$ cat src/rtl/cardinal_fetch_stage.sv
// Cardinal instruction-fetch stage and IF/ID pipeline register.
// Drives a 1-cycle-latency instruction memory, skids the returned word across stalls and applies branch redirects.
module cardinal_fetch_stage #(
   parameter int              PC_W      = 32,
   parameter logic [PC_W-1:0] RESET_PC  = {PC_W{1'b0}},
   parameter logic [31:0]     NOP_INSTR = 32'hF000_0000
) (
   input  logic            clk,
   input  logic            rst_n,
   output logic [PC_W-1:0] imem_addr,
   output logic            imem_en,
   input  logic [31:0]     imem_dout,
   input  logic            stall,
   input  logic            branch_taken,
   input  logic [PC_W-1:0] branch_target,
   output logic [31:0]     if_id_instr,
   output logic [PC_W-1:0] if_id_pc,
   output logic            if_id_valid
);

   localparam logic [PC_W-1:0] PC_INC     = {{(PC_W-3){1'b0}}, 3'b100};
   localparam logic [PC_W-1:0] ALIGN_MASK = {{(PC_W-2){1'b1}}, 2'b00};

   logic [PC_W-1:0] r_pc;
   logic            r_req_valid;
   logic [PC_W-1:0] r_req_pc;
   logic            r_skid_valid;
   logic [31:0]     r_skid_instr;
   logic [PC_W-1:0] r_skid_pc;
   logic [31:0]     r_if_id_instr;
   logic [PC_W-1:0] r_if_id_pc;
   logic            r_if_id_valid;

   logic [PC_W-1:0] w_target;
   logic [PC_W-1:0] w_pc_nxt;
   logic            w_req_valid_nxt;
   logic [PC_W-1:0] w_req_pc_nxt;
   logic            w_skid_valid_nxt;
   logic [31:0]     w_skid_instr_nxt;
   logic [PC_W-1:0] w_skid_pc_nxt;
   logic [31:0]     w_if_id_instr_nxt;
   logic [PC_W-1:0] w_if_id_pc_nxt;
   logic            w_if_id_valid_nxt;

   assign w_target    = branch_target & ALIGN_MASK;
   assign imem_addr   = branch_taken ? w_target : r_pc;
   assign imem_en     = rst_n & (branch_taken | ~stall);
   assign if_id_instr = r_if_id_instr;
   assign if_id_pc    = r_if_id_pc;
   assign if_id_valid = r_if_id_valid;

   // Next-state selection: branch redirect beats stall beats normal flow.
   always_comb begin
      w_pc_nxt          = r_pc;
      w_req_valid_nxt   = r_req_valid;
      w_req_pc_nxt      = r_req_pc;
      w_skid_valid_nxt  = r_skid_valid;
      w_skid_instr_nxt  = r_skid_instr;
      w_skid_pc_nxt     = r_skid_pc;
      w_if_id_instr_nxt = r_if_id_instr;
      w_if_id_pc_nxt    = r_if_id_pc;
      w_if_id_valid_nxt = r_if_id_valid;
      if (branch_taken) begin
         // The sequential word in flight or in the skid is squashed; the bubble pc is held.
         w_pc_nxt          = w_target + PC_INC;
         w_req_valid_nxt   = 1'b1;
         w_req_pc_nxt      = w_target;
         w_skid_valid_nxt  = 1'b0;
         w_if_id_instr_nxt = NOP_INSTR;
         w_if_id_valid_nxt = 1'b0;
      end else if (stall) begin
         w_req_valid_nxt = 1'b0;
         if (r_req_valid) begin
            w_skid_valid_nxt = 1'b1;
            w_skid_instr_nxt = imem_dout;
            w_skid_pc_nxt    = r_req_pc;
         end else begin
            w_skid_valid_nxt = r_skid_valid;
         end
      end else begin
         w_pc_nxt        = r_pc + PC_INC;
         w_req_valid_nxt = 1'b1;
         w_req_pc_nxt    = r_pc;
         if (r_skid_valid) begin
            w_if_id_instr_nxt = r_skid_instr;
            w_if_id_pc_nxt    = r_skid_pc;
            w_if_id_valid_nxt = 1'b1;
            w_skid_valid_nxt  = 1'b0;
         end else if (r_req_valid) begin
            w_if_id_instr_nxt = imem_dout;
            w_if_id_pc_nxt    = r_req_pc;
            w_if_id_valid_nxt = 1'b1;
         end else begin
            w_if_id_instr_nxt = NOP_INSTR;
            w_if_id_valid_nxt = 1'b0;
         end
      end
   end

   // State registers; reset discards any in-flight read by clearing req_valid.
   always_ff @(posedge clk or negedge rst_n) begin
      if (!rst_n) begin
         r_pc          <= RESET_PC;
         r_req_valid   <= 1'b0;
         r_req_pc      <= {PC_W{1'b0}};
         r_skid_valid  <= 1'b0;
         r_skid_instr  <= 32'h0000_0000;
         r_skid_pc     <= {PC_W{1'b0}};
         r_if_id_instr <= NOP_INSTR;
         r_if_id_pc    <= {PC_W{1'b0}};
         r_if_id_valid <= 1'b0;
      end else begin
         r_pc          <= w_pc_nxt;
         r_req_valid   <= w_req_valid_nxt;
         r_req_pc      <= w_req_pc_nxt;
         r_skid_valid  <= w_skid_valid_nxt;
         r_skid_instr  <= w_skid_instr_nxt;
         r_skid_pc     <= w_skid_pc_nxt;
         r_if_id_instr <= w_if_id_instr_nxt;
         r_if_id_pc    <= w_if_id_pc_nxt;
         r_if_id_valid <= w_if_id_valid_nxt;
      end
   end

endmodule

$ cat config.mk
export PLATFORM = ihp-sg13g2
export DESIGN_NAME = cardinal_fetch_stage
export DESIGN_NICKNAME = d
export VERILOG_FILES = /design/src/rtl/cardinal_fetch_stage.sv
export SDC_FILE = /design/constraint.sdc
export NUM_CORES = 1
export LEC_CHECK = 0
export ABC_AREA = 1
export BUFFER_PORTS_ARGS = -buffer_cell sg13g2_buf_4
export CORE_UTILIZATION = 56
export DETAILED_ROUTE_END_ITERATION = 6
export GPL_TIMING_DRIVEN = 0
export PLACE_DENSITY = 0.82
export SLEW_MARGIN = 40
export SYNTH_ARGS = -nofsm -noshare
export SYNTH_HDL_FRONTEND = slang
export SYNTH_SLANG_ARGS = --single-unit
$ cat constraint.sdc
create_clock -name clk -period 4.3 [get_ports clk]
set_clock_uncertainty 0.15 [all_clocks]
set_input_delay 0.645 -clock clk [delete_from_list [all_inputs] [get_ports clk]]
set_output_delay 0.645 -clock clk [all_outputs]
set_load 0.03 [all_outputs]
==> results of run 1 <==
## how the worst max path moves through the flow
stage,start,to,cells after the start
after floorplan,branch_taken,r_pc[30],19
after global placement,branch_taken,r_pc[31],18
after detailed placement,branch_taken,r_pc[31],19
after CTS,branch_taken,r_pc[31],19
after global routing,branch_taken,r_pc[31],19
final,branch_taken,r_pc[31],19
## metrics by stage
stage                     instances  power, mW
after floorplan                 883       3.13
after global routing           1181       5.24
after global placement         1041       3.42
after detailed placement       1127       3.46
final                          1181       5.08
after CTS                      1181       5.09
## cell type report
class	count	area (um^2)	area share [%]
flip-flops and latches	187	9160	46.0
multi-input cells	539	5250	26.3
repair buffers	244	2920	14.6
clock buffers	49	1500	7.55
inverters	95	530	2.66
plain buffers	58	508	2.55
tie cells	4	29.0	0.146
clock inverters	5	27.2	0.137
## worst register-to-register path, stage by stage (launching register included)
cell	delay, ns
dfrbpq_1	0.19
nand2_1	0.06
nand2_1	0.10
nand3_1	0.23
nor3_2	0.19
nand4_1	0.28
nor3_2	0.21
nand4_1	0.32
nor3_2	0.19
nand4_1	0.31
nor3_2	0.20
nand4_1	0.30
nor3_2	0.23
nand2_2	0.15
o21ai_1	0.12
nand3_1	0.08
## state kept, by name, indices dropped and copies added (netlist names)
register      cells
if_id_pc         30
r_skid_valid      1
r_pc             30
if_id_instr      32
r_skid_pc        30
r_req_pc         30
r_req_valid       1
if_id_valid       1
r_skid_instr     32
## where the power goes
part	switching [mW]	internal, mW
registers	0.0925	2.67
logic	0.385	0.299
clock network	0.530	1.11
## routing by layer
| metal | track usage, % | vias up |
|---|---|---|
| Metal2 | 28.3 | 3401 |
| Metal3 | 18.6 | 209 |
| Metal1 | - | 3657 |
| Metal5 | 0 | - |
| Metal4 | 0.442 | 4 |
## cells by family (layout without fill, tap and decap cells)
kind of cell,Yosys count,in the layout,synth area share (%)
flops,187,187,59.3
mux,58,58,6.81
buf+inv,153,451,6.72
compound gates,225,225,13.6
xor+xnor,13,13,1.22
simple gates,243,243,12.3
other cells,1,4,0.0470
## cell usage after synthesis (all sizes together)
master  count
nor2       69
nor2b       1
nor3        5
mux2       58
nand4       6
xnor2      13
tielo       1
inv        95
buf        58
o21ai     118
a22oi      29
a21oi      76
nand3      10
a21o        2
dfrbpq    187
nand2b     14
nand2     138
==> reports/metrics.csv, run 1 <==
metric,value,unit
outcome,"complete, but fails checks",
violations,fanout limit,
critPathKind,input pin to flip-flop,
drt_iter0_drc,387,
cpMaxStageDelayCell,nand4_1,
first_pass_iters,5,
drive_above_1_share,19.1,%
worstPathArrival,3.94,ns
synth_top_area_cell,dfrbpq_1,
max-cap-violations,0,
final_cell_mix,"187 x dfrbpq_1, 159 x buf_4, 139 x buf_1, 131 x nand2_1, 118 x o21ai_1",
ff2ff_path_depth,15,
overflow,0,
grt_max_degree,17,
hpwl,27000,um
ys_seq_area_share,59.3,%
drv_fanout,1,
globalplace.congestion,0.534,
startpoint_type,input pin,
max_freq,260,MHz
setup_slack,0.450,ns
taps,0,
die_w,201,um
clock_latency,0.37,ns
post-synth-top-area-fraction,59.3,%
dpl_cell_area,18400,um^2
die_height,201,um
cts_buffers,49,
wl,34600,um
hp-class,flip-flop to flip-flop,
worstPathRequired,4.39,ns
yosysWarnings,1,
num_antenna_cells,0,
p_leak,613,nW
avgRoutedWirePerCell,29.3,um
clk_path_buf_depth,3,
port_buffers,158,
hold_path_end,r_skid_pc[17],
critPathTopFamily,simple AND/OR/NAND/NOR gates,
syn_area_per_cell,17.6,um^2
clk_pin_slew,0.03,ns
highest_layer,Metal5,
postCtsSetupRepairBufs,0,
peakVddDrop,3.31,mV
ys_ff_latch,187,
wirelength_metal2,17700,um
critPathMaxFanout,8,
final_core_util,74.0,%
syn_to_final_growth,28.9,%
worstSetupEndpointType,flip-flop,
metal3_length,15500,um
cts_root_buffer,buf_8,
rr_startpoint,r_pc[4],
grt_pass1_vias,7643,
crit_chain,buf_16 > inv_8 > buf_16 > buf_1 > nand2_2 > nand2_2 > nand3_1 > nor3_2 > nand4_1 > nor3_2 > nand4_1 > nor3_2 > nand4_1 > nor3_2 > nand4_1 > nor3_2 > nand2_2 > o21ai_1 > nand3_1,
post-route-period-util,89.5,%
synth_cells,880,
fillers,1110,
cts_resized,0,
tns,0,ns
h-tree-depth,5,
ff2ff_setup_slack,0.87,ns
rsz0062_at_grt,no,
final-setup-viol-count,0,
via_per_inst,6.16,
worstMarginPinSlew,0.345,ns
synth_cell_types,23,
timing.hold.worst_path_depth,2,
preCtsSetupSlack,0.120,ns
nNetsFinal,1246,
relSlewSlack,86.3,%
die_area,40400,um^2
timing.hold.ws,0.140,ns
cts_num_sinks,187,
vias,7271,
row_count,43,
hold_start,r_skid_pc[17],
ios,166,
period_minus_slack,3.85,ns
grtUsageTotal,11.6,%
cp_common_cell,nor3_2,
final_common_cell,dfrbpq_1,
ant_nets,0,
start_util,57.4,%
core_area,26900,um^2
regToRegEndpoint,r_pc[31],
slew_violations,0,
cts_tree,done,
cts-hold-fix-buffers,0,
grt_pass1_wl,53200,um
power_density,255,nW/um^2
path_buf_inv,4,
wl_metal4,1370,um
grt_antenna_before_repair,0,
synth_area_leaders,"dfrbpq_1 59%, o21ai_1 6.9%, mux2_1 6.8%",
hold_violations,0,
drc_errors,0,
netlist_area,15500,um^2
max_stage_delay,0.32,ns
fin_area,19900,um^2
Note: power is estimated with default switching activity, not from simulation.
==> inputs of run 2 (changes only) <==
CELL_PAD_IN_SITES_DETAIL_PLACEMENT = 1   (was default)
CELL_PAD_IN_SITES_GLOBAL_PLACEMENT = 2   (was default)
CORE_UTILIZATION = 37   (was 56)
PLACE_DENSITY = default   (was 0.82)
PLACE_DENSITY_LB_ADDON = 0.1   (was default)
==> reports/metrics.csv, run 2 (synthesis results as in run 1) <==
metric,value,unit,change
hpwl,30800,um,was 27000 um
core_area,40900,um^2,was 26900 um^2
cts_num_sinks,187,,unchanged
clk_pin_slew,0.03,ns,about the same
p_switching,1.04,mW,was 1.01 mW
wl,39000,um,was 34600 um
p_sw_share,20.3,%,was 19.8%
outcome,"complete, but fails checks",,unchanged
drv_fanout,1,,unchanged
hp-class,flip-flop to flip-flop,,unchanged
overflow,0,,unchanged
ff2ff_setup_slack,0.94,ns,was 0.87 ns
grt_pass1_wl,58600,um,was 53200 um
final_common_cell,dfrbpq_1,,unchanged
grtUsageTotal,9.07,%,was 11.6%
power,5.11,mW,was 5.08 mW
die_height,239,um,was 201 um
setup_slack,0.432,ns,was 0.450 ns
hold_path_end,r_skid_pc[28],,was r_skid_pc[17]
hold_violations,0,,unchanged
power_density,256,nW/um^2,was 255 nW/um^2
clk_path_buf_depth,3,,unchanged
relSlewSlack,85.6,%,was 86.3%
worstMarginPinSlew,0.360,ns,was 0.345 ns
globalplace.congestion,0.502,,was 0.534
final_core_util,48.8,%,was 74.0%
nNetsFinal,1249,,was 1246
cts_resized,0,,unchanged
timing.hold.worst_path_depth,2,,unchanged
preCtsSetupSlack,-0.188,ns,was 0.120 ns
num_antenna_cells,0,,unchanged
timing.hold.ws,0.139,ns,was 0.140 ns
regToRegEndpoint,r_pc[30],,was r_pc[31]
power_frac_clock,32.7,%,was 32.2%
rr_startpoint,r_pc[4],,unchanged
cts_root_buffer,buf_8,,unchanged
final_cell_mix,"187 x dfrbpq_1, 160 x buf_4, 140 x buf_1, 131 x nand2_1, 118 x o21ai_1",,"was 187 x dfrbpq_1, 159 x buf_4, 139 x buf_1, 131 x nand2_1, 118 x o21ai_1"
row_count,53,,was 43
rsz0062_at_grt,no,,unchanged
grt_pass1_vias,7914,,was 7643
p_leak,1350,nW,was 613 nW
max_freq,259,MHz,was 260 MHz
hold_start,r_skid_pc[28],,was r_skid_pc[17]
peakVddDrop,5.95,mV,was 3.31 mV
post-route-period-util,89.9,%,was 89.5%
first_pass_iters,4,,was 5
combPwrFrac,13.3,%,was 13.4%
via_per_inst,5.93,,was 6.16
die_w,239,um,was 201 um
critPathMaxFanout,8,,unchanged
die_area,57300,um^2,was 40400 um^2
taps,0,,unchanged
slew_violations,0,,unchanged
worstPathArrival,3.97,ns,was 3.94 ns
grt_antenna_before_repair,0,,unchanged
final-setup-viol-count,0,,unchanged
port_buffers,158,,unchanged
fillers,2702,,was 1110
start_util,37.8,%,was 57.4%
worstPathRequired,4.40,ns,was 4.39 ns
max-cap-violations,0,,unchanged
p_int,4.08,mW,about the same
avgRoutedWirePerCell,32.9,um,was 29.3 um
h-tree-depth,5,,unchanged
ios,166,,unchanged
startpoint_type,input pin,,unchanged
vias,7017,,was 7271
worstSetupEndpointType,flip-flop,,unchanged
fin_cells,1184,,was 1181
cts_buffers,49,,unchanged
dpl.cell_count,1125,,was 1127
grt_max_degree,17,,unchanged
violations,fanout limit,,unchanged
pwr-share-seq,54.0,%,was 54.3%
critPathKind,input pin to flip-flop,,unchanged
drt_iter0_drc,251,,was 387
syn_to_final_growth,29.1,%,was 28.9%
drive_above_1_share,19.3,%,was 19.1%
cts_tree,done,,unchanged
clock_latency,0.37,ns,about the same
drc_errors,0,,unchanged
ff2ff_path_depth,19,,was 15
period_minus_slack,3.87,ns,was 3.85 ns
ant_nets,0,,unchanged
## run 2: changes by cell type in the layout (fill, tap and decap cells not counted)
cell,delta
buf_1,+1
buf_2,+1
buf_4,+1
## run 2: cell type report
cell class / instances / area [um^2] / area share (%)
clock buffers: 49 / 1500 / 7.54
repair buffers: 247 / 2950 / 14.8
multi-input cells: 539 / 5250 / 26.3
flip-flops and latches: 187 / 9160 / 45.9
plain buffers: 58 / 508 / 2.55
tie cells: 4 / 29.0 / 0.145
clock inverters: 5 / 27.2 / 0.136
inverters: 95 / 530 / 2.66
## run 2: what timing repair did
action,in CTS,in global routing
setup endpoints to repair,0,6
setup buffers,0,5
hold buffers,0,0
## run 2: critical path: stages
cell	delay, ns
buf_16	0.06
inv_8	0.03
buf_16	0.06
buf_1	0.26
nand2_2	0.09
nand2_2	0.09
nand3_1	0.20
nor3_2	0.19
nand4_1	0.31
nor3_2	0.21
nand4_1	0.38
nor3_2	0.24
nand4_1	0.15
buf_2	0.13
nor3_2	0.14
nand4_1	0.16
buf_4	0.13
nor3_2	0.16
nand2_2	0.13
nor2_2	0.08
nor2_1	0.05
nand2_2	0.05
nand2_2	0.04
## run 2: worst max path at each step
stage | startpoint | end | slack [ns] | cells after the start
2_1_floorplan | branch_taken | r_pc[30] | 0.95 | 19
3_3_place_gp | branch_taken | r_pc[31] | 0.12 | 18
3_5_place_dp | branch_taken | r_pc[30] | -0.19 | 21
4_1_cts | branch_taken | r_pc[30] | 0.17 | 21
5_1_grt | branch_taken | r_pc[31] | 0.13 | 21
6_report | branch_taken | r_pc[30] | 0.43 | 23
## run 2: metal layers
metal	track usage (%)	routed length [um]	share of wire (%)	vias up
Metal1	-	-	-	3651
Metal2	20.6	19300	50	3326
Metal3	16.1	19400	50	40
Metal4	0	248	0.64	0
Metal5	0	0	0	-
## run 2: power by group through the flow
stage	Combinational (mW)	Clock (mW)	Sequential [mW]
2_1_floorplan	0.290	0	2.84
3_3_place_gp	0.660	0	2.78
3_5_place_dp	0.690	0	2.78
4_1_cts	0.693	1.68	2.76
5_1_grt	0.745	1.76	2.78
6_report	0.682	1.67	2.76
## run 2: stage by stage
stage               setup TNS, ns  instance area [um^2]
detailed placement         -0.843                 18400
CTS                             0                 19900
finish                          0                 20000
global placement                0                 17800
global route                    0                 20000
floorplan                       0                 15500
==> inputs of run 3 (changes only) <==
ABC_AREA = default   (was 1)
CELL_PAD_IN_SITES_DETAIL_PLACEMENT = default   (was 1)
CELL_PAD_IN_SITES_GLOBAL_PLACEMENT = default   (was 2)
CORE_UTILIZATION = 56   (was 37)
PLACE_DENSITY = 0.82   (was default)
PLACE_DENSITY_LB_ADDON = default   (was 0.1)
==> reports/metrics.csv, run 3 <==
metric,value,unit,change
outcome,"complete, but fails checks",,unchanged
violations,fanout limit,,unchanged
netlist_top_cells_count,"187 x dfrbpq_1, 101 x mux2_1, 68 x a21oi_1",,"was 187 x dfrbpq_1, 131 x nand2_1, 118 x o21ai_1"
final_common_cell,dfrbpq_1,,unchanged
final-setup-viol-count,0,,unchanged
overflow,0,,unchanged
worstMarginPinSlew,0.301,ns,was 0.360 ns
p_switching,1.04,mW,about the same
post-route-period-util,89.2,%,was 89.9%
syn_to_final_growth,27.9,%,was 29.1%
cts-hold-fix-buffers,0,,unchanged
avgRoutedWirePerCell,33.6,um,was 32.9 um
grt_antenna_before_repair,0,,unchanged
ys_seq_area_share,56.9,%,was 59.3%
critPathMaxFanout,8,,unchanged
drt_iter0_drc,389,,was 251
timing.hold.ws,0.134,ns,was 0.139 ns
clk_pin_slew,0.03,ns,about the same
postCtsSetupRepairBufs,0,,unchanged
final_cell_mix,"187 x dfrbpq_1, 159 x buf_4, 142 x buf_1, 101 x mux2_1, 68 x a21oi_1",,"was 187 x dfrbpq_1, 160 x buf_4, 140 x buf_1, 131 x nand2_1, 118 x o21ai_1"
critPathTopFamily,buffers and inverters,,was simple AND/OR/NAND/NOR gates
path_buf_inv,14,,was 6
clock_latency,0.38,ns,was 0.37 ns
p_int,4.15,mW,was 4.08 mW
hp-class,flip-flop to flip-flop,,unchanged
start_util,57.3,%,was 37.8%
worstPathRequired,3.50,ns,was 4.40 ns
drive_above_1_share,22.2,%,was 19.3%
regToRegEndpoint,r_pc[25],,was r_pc[30]
die_w,205,um,was 239 um
fillers,1151,,was 2702
power_frac_clock,32.0,%,was 32.7%
rsz0062_at_grt,no,,unchanged
num_antenna_cells,0,,unchanged
hold_violations,0,,unchanged
clk_path_buf_depth,3,,unchanged
post-synth-top-area-fraction,56.9,%,was 59.3%
wirelength_metal2,19600,um,was 19300 um
crit_chain,buf_16 > buf_1 > buf_16 > buf_1 > buf_8 > buf_1 > nor2b_1 > buf_2 > buf_1 > inv_1 > buf_2 > buf_1 > buf_1 > buf_1 > and2_1 > buf_4,,was buf_16 > inv_8 > buf_16 > buf_1 > nand2_2 > nand2_2 > nand3_1 > nor3_2 > nand4_1 > nor3_2 > nand4_1 > nor3_2 > nand4_1 > buf_2 > nor3_2 > nand4_1 > buf_4 > nor3_2 > nand2_2 > nor2_2 > nor2_1 > nand2_2 > nand2_2
cts_tree,done,,unchanged
syn_area_per_cell,19.9,um^2,was 17.6 um^2
p_sw_share,20.0,%,was 20.3%
timing.hold.worst_path_depth,2,,unchanged
relSlewSlack,88.0,%,was 85.6%
grtUsageTotal,11.9,%,was 9.07%
h-tree-depth,5,,unchanged
vias,7111,,was 7017
taps,0,,unchanged
globalplace.congestion,0.546,,was 0.502
grt_pass1_vias,7453,,was 7914
critPathKind,input pin to output pin,,was input pin to flip-flop
netlist_area,16100,um^2,was 15500 um^2
grt_pass1_wl,55900,um,was 58600 um
die_area,41800,um^2,was 57300 um^2
nNetsFinal,1176,,was 1249
startpoint_type,input pin,,unchanged
power_density,252,nW/um^2,was 256 nW/um^2
die_height,205,um,was 239 um
drc_errors,0,,unchanged
drv_fanout,1,,unchanged
synthFlopType,dfrbpq_1,,unchanged
max_freq,261,MHz,was 259 MHz
ant_nets,0,,unchanged
ys_ff_latch,187,,unchanged
via_per_inst,6.40,,was 5.93
peakVddDrop,2.16,mV,was 5.95 mV
hold_path_end,if_id_pc[17],,was r_skid_pc[28]
dpl_cell_area,19100,um^2,was 18400 um^2
synth_cell_types,33,,was 23
synth_cells,807,,was 880
ff2ff_path_depth,11,,was 19
p_leak,654,nW,was 1350 nW
tns,0,ns,unchanged
synth_area_leaders,"dfrbpq_1 57%, mux2_1 11%, a21oi_1 3.8%",,"was dfrbpq_1 59%, o21ai_1 6.9%, mux2_1 6.8%"
first_pass_iters,5,,was 4
worstPathArrival,3.04,ns,was 3.97 ns
wl_metal4,1500,um,was 248 um
cts_resized,0,,unchanged
worstSetupEndpointType,output pin,,was flip-flop
core_area,28100,um^2,was 40900 um^2
synth_top_area_cell,dfrbpq_1,,unchanged
dpl.cell_count,1057,,was 1125
wl,37300,um,was 39000 um
period_minus_slack,3.84,ns,was 3.87 ns
hpwl,28800,um,was 30800 um
rr_startpoint,r_pc[7],,was r_pc[4]
cpMaxStageDelayCell,buf_1,,was nand4_1
yosysWarnings,1,,unchanged
metal3_length,16200,um,was 19400 um
fin_cells,1111,,was 1184
row_count,44,,was 53
ios,166,,unchanged
cts_root_buffer,buf_8,,unchanged
ff2ff_setup_slack,2.30,ns,was 0.94 ns
grt_max_degree,17,,unchanged
cp_common_cell,buf_1,,
slew_violations,0,,unchanged
cts_buffers,49,,unchanged
port_buffers,157,,was 158
cts_num_sinks,187,,unchanged
hold_start,if_id_pc[17],,was r_skid_pc[28]
combPwrFrac,13.9,%,was 13.3%
fin_area,20600,um^2,was 20000 um^2
pwr-share-seq,54.1,%,was 54.0%
max_stage_delay,0.25,ns,was 0.38 ns
synth_most_common_cell,dfrbpq_1,,unchanged
max-cap-violations,0,,unchanged
-- run 3: cell type report --
type,instances,area [um^2],area share (%)
Inverter,19,103,0.502
Clock inverter,5,27.2,0.132
Buffer,69,688,3.34
Multi-Input combinational cell,531,6140,29.8
Tie cell,4,29.0,0.141
Clock buffer,49,1500,7.31
Sequential cell,187,9160,44.5
Timing Repair Buffer,247,2930,14.2
-- run 3: per-stage QoR --
step	worst slack (ns)	power, mW	utilization [%]
2_1_floorplan	2.03	3.20	-
3_5_place_dp	0.498	3.53	67.8
4_1_cts	0.475	5.18	73.3
5_1_grt	0.324	5.33	73.3
6_report	0.465	5.18	73.3
3_3_place_gp	1.50	3.49	65.5
-- run 3: worst max path at each step --
stage | from | to | slack, ns | cells after the start
6_report | branch_taken | imem_en | 0.46 | 16
5_1_grt | branch_taken | imem_en | 0.32 | 16
4_1_cts | branch_taken | imem_en | 0.47 | 16
3_5_place_dp | branch_taken | imem_en | 0.50 | 16
3_3_place_gp | rst_n | imem_en | 1.50 | 3
2_1_floorplan | branch_taken | imem_en | 2.03 | 9
-- run 3: cell families after synthesis --
kind of cell	after synthesis	synth area share, %
xor+xnor	26	2.34
flops	187	56.9
compound gates	156	9.87
simple gates	240	13.5
buf+inv	88	4.91
mux	109	12.4
other cells	1	0.0451
-- run 3: per-layer routing --
| layer | track usage [%] | vias up | share of wire [%] |
|---|---|---|---|
| Metal1 | - | 3560 | - |
| Metal2 | 30.0 | 3354 | 52 |
| Metal3 | 18.3 | 195 | 44 |
| Metal4 | 0.661 | 2 | 4.0 |
| Metal5 | 0 | - | 0.011 |
-- run 3: worst register-to-register path, delay by kind of cell (launching register included) --
family	cells	stage delay, ns
xor+xnor	1	0.12
simple gates	3	0.54
compound gates	1	0.08
flops	1	0.20
buf+inv	5	0.67
mux	1	0.13
-- run 3: power by group through the flow --
stage	registers [mW]	clock network, mW	logic (mW)
floorplan	2.85	0	0.348
global placement	2.81	0	0.677
detailed placement	2.82	0	0.718
CTS	2.80	1.65	0.723
global route	2.82	1.73	0.774
finish	2.80	1.66	0.722
